===== config.mk =====
export PLATFORM = asap7
export DESIGN_NAME = snell_refract_angle
export DESIGN_NICKNAME = d
export VERILOG_FILES = /design/src/rtl/snell_refract_angle.sv
export SDC_FILE = /design/constraint.sdc
export NUM_CORES = 1
export LEC_CHECK = 0
export ABC_AREA = 1
export CAP_MARGIN = 20
export CORE_MARGIN = 1.5
export CORE_UTILIZATION = 45
export CORNER = WC
export DETAILED_ROUTE_END_ITERATION = 8
export DONT_BUFFER_PORTS = 1
export GPL_TIMING_DRIVEN = 0
export MAX_ROUTING_LAYER = M5
export REMOVE_ABC_BUFFERS = 1
export SETUP_SLACK_MARGIN = 15.0
export SYNTH_ARGS = -nofsm -noshare
export SYNTH_HDL_FRONTEND = slang
export SYNTH_SLANG_ARGS = --single-unit

===== constraint.sdc =====
# times in ps, capacitances in fF
create_clock -name clk -period 1320 [get_ports clk]
set_clock_uncertainty 5 [all_clocks]
set_input_delay 198 -clock clk [delete_from_list [all_inputs] [get_ports clk]]
set_output_delay 198 -clock clk [all_outputs]
set_load 1 [all_outputs]

===== src/rtl/snell_refract_angle.sv =====
// rtl/snell_refract_angle.sv - sequential Snell refraction angle: sine ROM, multiply, restoring divide, arcsine search
module snell_refract_angle (
  input  logic       clk,
  input  logic       rst,
  input  logic       start,
  input  logic [3:0] n1,
  input  logic [3:0] n2,
  input  logic [6:0] theeta1,
  output logic [6:0] theeta2,
  output logic       tir,
  output logic       err,
  output logic       busy,
  output logic       done
);

  typedef enum logic [2:0] {
    S_IDLE,
    S_SIN,
    S_MUL,
    S_DIV,
    S_CHK,
    S_ASIN
  } state_t;

  state_t r_state;
  state_t w_next;

  logic [3:0]  r_n1;
  logic [3:0]  r_n2;
  logic [6:0]  r_th1;
  logic [8:0]  r_s1;
  logic [11:0] r_dvd;
  logic [3:0]  r_rem;
  logic [11:0] r_quo;
  logic [3:0]  r_cnt;
  logic [6:0]  r_a;
  logic [2:0]  r_bit;

  logic [6:0]  r_theeta2;
  logic        r_tir;
  logic        r_err;
  logic        r_busy;
  logic        r_done;

  logic [6:0]  w_trial;
  logic [6:0]  w_rom_addr;
  logic [8:0]  w_rom_q;
  logic        w_accept;
  logic [6:0]  w_a_next;
  logic        w_err;
  logic [12:0] w_prod;
  logic [4:0]  w_rem_sh;
  logic        w_ge;
  logic [4:0]  w_rem_nx;
  logic        w_is_tir;

  // round(sin(a deg) * 256); addresses above 90 never reach an accepted result
  function automatic logic [8:0] sin_lut(input logic [6:0] a);
    case (a)
      7'd0:  sin_lut = 9'd0;   7'd1:  sin_lut = 9'd4;   7'd2:  sin_lut = 9'd9;   7'd3:  sin_lut = 9'd13;
      7'd4:  sin_lut = 9'd18;  7'd5:  sin_lut = 9'd22;  7'd6:  sin_lut = 9'd27;  7'd7:  sin_lut = 9'd31;
      7'd8:  sin_lut = 9'd36;  7'd9:  sin_lut = 9'd40;  7'd10: sin_lut = 9'd44;  7'd11: sin_lut = 9'd49;
      7'd12: sin_lut = 9'd53;  7'd13: sin_lut = 9'd58;  7'd14: sin_lut = 9'd62;  7'd15: sin_lut = 9'd66;
      7'd16: sin_lut = 9'd71;  7'd17: sin_lut = 9'd75;  7'd18: sin_lut = 9'd79;  7'd19: sin_lut = 9'd83;
      7'd20: sin_lut = 9'd88;  7'd21: sin_lut = 9'd92;  7'd22: sin_lut = 9'd96;  7'd23: sin_lut = 9'd100;
      7'd24: sin_lut = 9'd104; 7'd25: sin_lut = 9'd108; 7'd26: sin_lut = 9'd112; 7'd27: sin_lut = 9'd116;
      7'd28: sin_lut = 9'd120; 7'd29: sin_lut = 9'd124; 7'd30: sin_lut = 9'd128; 7'd31: sin_lut = 9'd132;
      7'd32: sin_lut = 9'd136; 7'd33: sin_lut = 9'd139; 7'd34: sin_lut = 9'd143; 7'd35: sin_lut = 9'd147;
      7'd36: sin_lut = 9'd150; 7'd37: sin_lut = 9'd154; 7'd38: sin_lut = 9'd158; 7'd39: sin_lut = 9'd161;
      7'd40: sin_lut = 9'd165; 7'd41: sin_lut = 9'd168; 7'd42: sin_lut = 9'd171; 7'd43: sin_lut = 9'd175;
      7'd44: sin_lut = 9'd178; 7'd45: sin_lut = 9'd181; 7'd46: sin_lut = 9'd184; 7'd47: sin_lut = 9'd187;
      7'd48: sin_lut = 9'd190; 7'd49: sin_lut = 9'd193; 7'd50: sin_lut = 9'd196; 7'd51: sin_lut = 9'd199;
      7'd52: sin_lut = 9'd202; 7'd53: sin_lut = 9'd204; 7'd54: sin_lut = 9'd207; 7'd55: sin_lut = 9'd210;
      7'd56: sin_lut = 9'd212; 7'd57: sin_lut = 9'd215; 7'd58: sin_lut = 9'd217; 7'd59: sin_lut = 9'd219;
      7'd60: sin_lut = 9'd222; 7'd61: sin_lut = 9'd224; 7'd62: sin_lut = 9'd226; 7'd63: sin_lut = 9'd228;
      7'd64: sin_lut = 9'd230; 7'd65: sin_lut = 9'd232; 7'd66: sin_lut = 9'd234; 7'd67: sin_lut = 9'd236;
      7'd68: sin_lut = 9'd237; 7'd69: sin_lut = 9'd239; 7'd70: sin_lut = 9'd241; 7'd71: sin_lut = 9'd242;
      7'd72: sin_lut = 9'd243; 7'd73: sin_lut = 9'd245; 7'd74: sin_lut = 9'd246; 7'd75: sin_lut = 9'd247;
      7'd76: sin_lut = 9'd248; 7'd77: sin_lut = 9'd249; 7'd78: sin_lut = 9'd250; 7'd79: sin_lut = 9'd251;
      7'd80: sin_lut = 9'd252; 7'd81: sin_lut = 9'd253; 7'd82: sin_lut = 9'd254; 7'd83: sin_lut = 9'd254;
      7'd84: sin_lut = 9'd255; 7'd85: sin_lut = 9'd255; 7'd86: sin_lut = 9'd255; 7'd87: sin_lut = 9'd256;
      7'd88: sin_lut = 9'd256; 7'd89: sin_lut = 9'd256; 7'd90: sin_lut = 9'd256;
      default: sin_lut = 9'd256;
    endcase
  endfunction

  // one shared ROM port: forward lookup in SIN, trial lookups during the arcsine search
  assign w_trial    = r_a | (7'd1 << r_bit);
  assign w_rom_addr = (r_state == S_SIN) ? r_th1 : w_trial;
  assign w_rom_q    = sin_lut(w_rom_addr);
  assign w_accept   = (w_trial <= 7'd90) && ({3'b000, w_rom_q} <= r_quo);
  assign w_a_next   = w_accept ? w_trial : r_a;

  assign w_err    = (r_n2 == 4'd0) || (r_th1 > 7'd90);
  assign w_prod   = 13'(r_n1) * 13'(r_s1);
  assign w_is_tir = (r_quo > 12'd256);

  // q3.10 / q2.2 into q1.8 is the plain integer quotient P / N2; remainder stays below n2
  assign w_rem_sh = {r_rem, r_dvd[11]};
  assign w_ge     = (w_rem_sh >= {1'b0, r_n2});
  assign w_rem_nx = w_ge ? (w_rem_sh - {1'b0, r_n2}) : w_rem_sh;

  // state register
  always_ff @(posedge clk or posedge rst) begin
    if (rst) r_state <= S_IDLE;
    else     r_state <= w_next;
  end

  // next-state sequencing
  always_comb begin
    w_next = r_state;
    case (r_state)
      S_IDLE: if (start) w_next = S_SIN;
      S_SIN:  w_next = w_err ? S_IDLE : S_MUL;
      S_MUL:  w_next = S_DIV;
      S_DIV:  if (r_cnt == 4'd11) w_next = S_CHK;
      S_CHK:  w_next = w_is_tir ? S_IDLE : S_ASIN;
      S_ASIN: if (r_bit == 3'd0) w_next = S_IDLE;
      default: w_next = S_IDLE;
    endcase
  end

  // datapath: operand capture, multiply, divide iterations, arcsine search
  always_ff @(posedge clk or posedge rst) begin
    if (rst) begin
      r_n1  <= '0;
      r_n2  <= '0;
      r_th1 <= '0;
      r_s1  <= '0;
      r_dvd <= '0;
      r_rem <= '0;
      r_quo <= '0;
      r_cnt <= '0;
      r_a   <= '0;
      r_bit <= '0;
    end else begin
      case (r_state)
        S_IDLE: if (start) begin
          r_n1  <= n1;
          r_n2  <= n2;
          r_th1 <= theeta1;
        end
        S_SIN: r_s1 <= w_rom_q;
        S_MUL: begin
          // p never exceeds 15*256, so bit 12 is zero and preloading it as remainder is exact
          r_dvd <= w_prod[11:0];
          r_rem <= {3'b000, w_prod[12]};
          r_quo <= '0;
          r_cnt <= '0;
        end
        S_DIV: begin
          r_dvd <= {r_dvd[10:0], 1'b0};
          r_rem <= w_rem_nx[3:0];
          r_quo <= {r_quo[10:0], w_ge};
          r_cnt <= r_cnt + 4'd1;
        end
        S_CHK: begin
          r_a   <= '0;
          r_bit <= 3'd6;
        end
        S_ASIN: begin
          r_a   <= w_a_next;
          r_bit <= r_bit - 3'd1;
        end
        default: ;
      endcase
    end
  end

  // registered outputs; results hold until the next done
  always_ff @(posedge clk or posedge rst) begin
    if (rst) begin
      r_theeta2 <= '0;
      r_tir     <= 1'b0;
      r_err     <= 1'b0;
      r_busy    <= 1'b0;
      r_done    <= 1'b0;
    end else begin
      r_done <= 1'b0;
      case (r_state)
        S_IDLE: if (start) r_busy <= 1'b1;
        S_SIN: if (w_err) begin
          r_theeta2 <= '0;
          r_tir     <= 1'b0;
          r_err     <= 1'b1;
          r_busy    <= 1'b0;
          r_done    <= 1'b1;
        end
        S_CHK: if (w_is_tir) begin
          r_theeta2 <= '0;
          r_tir     <= 1'b1;
          r_err     <= 1'b0;
          r_busy    <= 1'b0;
          r_done    <= 1'b1;
        end
        S_ASIN: if (r_bit == 3'd0) begin
          r_theeta2 <= w_a_next;
          r_tir     <= 1'b0;
          r_err     <= 1'b0;
          r_busy    <= 1'b0;
          r_done    <= 1'b1;
        end
        default: ;
      endcase
    end
  end

  assign theeta2 = r_theeta2;
  assign tir     = r_tir;
  assign err     = r_err;
  assign busy    = r_busy;
  assign done    = r_done;

endmodule


==> impl_metrics.yaml <==
synth:
  syn_inst: 805
  yosysSeqAreaShare: 0.303
  ys_types: 41
  syn_avg_cell_area_um2: 0.124
  yosysWarnings: 1
  synthArstFlopShare: 1.00
  synthFlopType: "DFFASRHQNx1"
  ys_ff_latch: 80
  synth_area_um2: 100
clocking:
  cts_setup_buffers: 0
  cts_hold_buf: 0
  clock_sinks: 80
  cts.reportedPaths.clkPinSlew_ps: 42
  cts_root_buf: "BUFx4"
  clock_latency_ps: 97
  cts_tree: "built"
  cts_buffers: 9
  ctsLongestPathBuffers: 2
  h-tree-depth: 3
  cts_resized: 0
routing:
  antenna_left: 0
  drtIter0Drc: 220
  drc_errors: 0
  routed-via-count: 6707
  drt_wl_total_um: 1920
  drtPass1Iterations: 4
  routed_via_density: 6.89
  wl_per_cell_um: 1.97
final_layout:
  syn_to_final_growth_pct: 6.17
  drive_gt1_frac: 0.127
  fillers: 1160
  antenna-diode-count: 0
  final_net_count: 894
  final_area_um2: 106
  final_cell_mix: "INVx1, NOR2x1, NAND2x1, DFFASRHQNx1, TIEHIx1"
  layout.cells.non_filler: 973
  final_common_cell: "INVx1"
floorplanning:
  ios: 29
  coreArea_um2: 217
  die_h_um: 17.9
  design.die.area_um2: 321
  placementRows: 54
  start_util: 0.462
  die_w_um: 17.9
sta:
  maxSlewViolCount: 0
  holdWs_ps: 74.9
  fin_crit_sh: 0.837
  hold_viol: 0
  clock.fmax_ghz: 0.905
  fin_setup_tns_ps: 0
  relSlewSlack: 0.0833
  finalCriticalPeriod_ps: 1105
  final-setup-viol-count: 0
  rsz0062_at_grt: "no"
  worst_pin_slew_ps: 293
setup_path:
  slowest_stage: "DFFASRHQNx1"
  crit_arrival_ps: 1164
  max_stage_delay_ps: 211
  required_ps: 1379
  crit_chain: "AND3x2 > OAI21x1 > INVx1 > NOR2x1 > OAI21x1 > INVx4 > AND2x4 > INVx2 > NAND3x1 > NAND2x1 > AOI21x1 > AOI21x1 > OAI21x1 > AOI21x1 > OAI21x1 > AOI21x1"
  startpoint: "r_state[2]"
  reg2reg_depth: 16
  critical_path_class: "reg2reg"
  cp-start-kind: "flip-flop"
  cp-end-kind: "flip-flop"
  cp_max_fo: 25
  worstReg2RegStart: "r_state[2]"
place:
  routabilityCongestion: 0.606
  io_buffers: 0
  placed_area_um2: 104
  dp_hpwl_um: 1490
  dp.cells: 957
min_path:
  min_path_type: "in2async"
run_status:
  status: "completed"
global_routing:
  grt_pass1_vias: 6277
  grt-ovfl-total: 0
  grt_usage: 0.0970
  grt_pass1_wl_um: 3170
  grt_max_degree: 40
run:
  drv_cap: 0
## synth_stat cells (2+ instances only)
| cell | instances | share of area |
|---|---|---|
| OAI22x1 | 7 | 0.010 |
| AND4x1 | 5 | 0.0051 |
| NAND2x1 | 89 | 0.078 |
| AOI21x1 | 57 | 0.066 |
| AOI22x1 | 3 | 0.0044 |
| AND2x2 | 30 | 0.026 |
| BUFx4f | 3 | 0.0035 |
| NOR2x1 | 112 | 0.098 |
| BUFx6f | 5 | 0.0073 |
| NAND2x2 | 7 | 0.010 |
| DFFASRHQNx1 | 80 | 0.30 |
| NOR2x2 | 3 | 0.0044 |
| AND3x1 | 19 | 0.017 |
| AO32x1 | 4 | 0.0047 |
| OR2x2 | 3 | 0.0026 |
| INVx2 | 4 | 0.0023 |
| XOR2x2 | 18 | 0.029 |
| BUFx2 | 27 | 0.020 |
| XOR2x1 | 3 | 0.0052 |
| INVx1 | 119 | 0.052 |
| BUFx3 | 6 | 0.0052 |
| OA21x2 | 11 | 0.011 |
| AO221x1 | 7 | 0.010 |
| NAND3x1 | 18 | 0.029 |
| AO22x1 | 14 | 0.018 |
| MAJx2 | 2 | 0.0026 |
| OA211x2 | 2 | 0.0023 |
| OAI21x1 | 62 | 0.072 |
| FAx1 | 16 | 0.033 |
| AO21x1 | 52 | 0.045 |
| OR3x1 | 7 | 0.0061 |
## final timing paths
kind                               to  slack [ps]
setup / recovery           theeta2[4]         215
hold / removal                   done          75
setup reg to reg           theeta2[4]         215
hold reg to reg                r_a[5]          77
max in group asynchronous    r_quo[3]        1093
min in group clk               r_a[5]          77
## metrics by stage
| step | util | setup slack, ps |
|---|---|---|
| floorplan | - | 368 |
| global placement | 0.475 | 232 |
| detailed placement | 0.481 | 229 |
| CTS | 0.490 | 223 |
| global route | 0.490 | 166 |
| finish | 0.490 | 215 |
## cells by family after synthesis
logic type	synth area share
AO/OA/AOI/OAI	0.249
other	0.000437
AND/OR/NAND/NOR	0.283
buffers and inverters	0.0951
adder cells (fa/ha/maj)	0.0353
XOR/XNOR	0.0341
flip-flops	0.303
## flip-flops by register name, indices dropped and copies added (netlist names)
register  cells
busy          1
done          1
err           1
r_a           7
r_bit         3
r_cnt         4
r_dvd        12
r_n1          4
r_n2          4
r_quo        12
r_rem         4
r_s1          9
r_state       3
r_th1         7
theeta2       7
tir           1
## cell type report
cell class / instances / area [um2] / share of cell area
Inverter: 125 / 5.72 / 0.0538
Clock buffer: 12 / 1.34 / 0.0126
Tap cell: 108 / 3.15 / 0.0297
Multi-Input combinational cell: 557 / 60.1 / 0.566
Timing Repair Buffer: 7 / 1.37 / 0.0129
Sequential cell: 80 / 30.3 / 0.286
Tie cell: 80 / 3.50 / 0.0330
Clock inverter: 4 / 0.642 / 0.00604
## critical path: cells and delay by family (launching register included)
family	cells	cell delay, ps
AO/OA/AOI/OAI	8	367
buffers and inverters	3	155
flip-flops	1	211
AND/OR/NAND/NOR	5	317
## metal layers
layer  up-vias  share of wire  GRT usage  wire [um]
M5           0          0.026     0.0196         50
M3         264           0.51      0.153        978
M1        2573              -          -          -
M7           -              0          -          0
M6           0              0          -          0
M4          44          0.049    0.00971         94
M2        3826           0.41      0.179        793
Power is not shown: default switching activity piles up to over one toggle a cycle in this logic, so the estimate is an artifact.
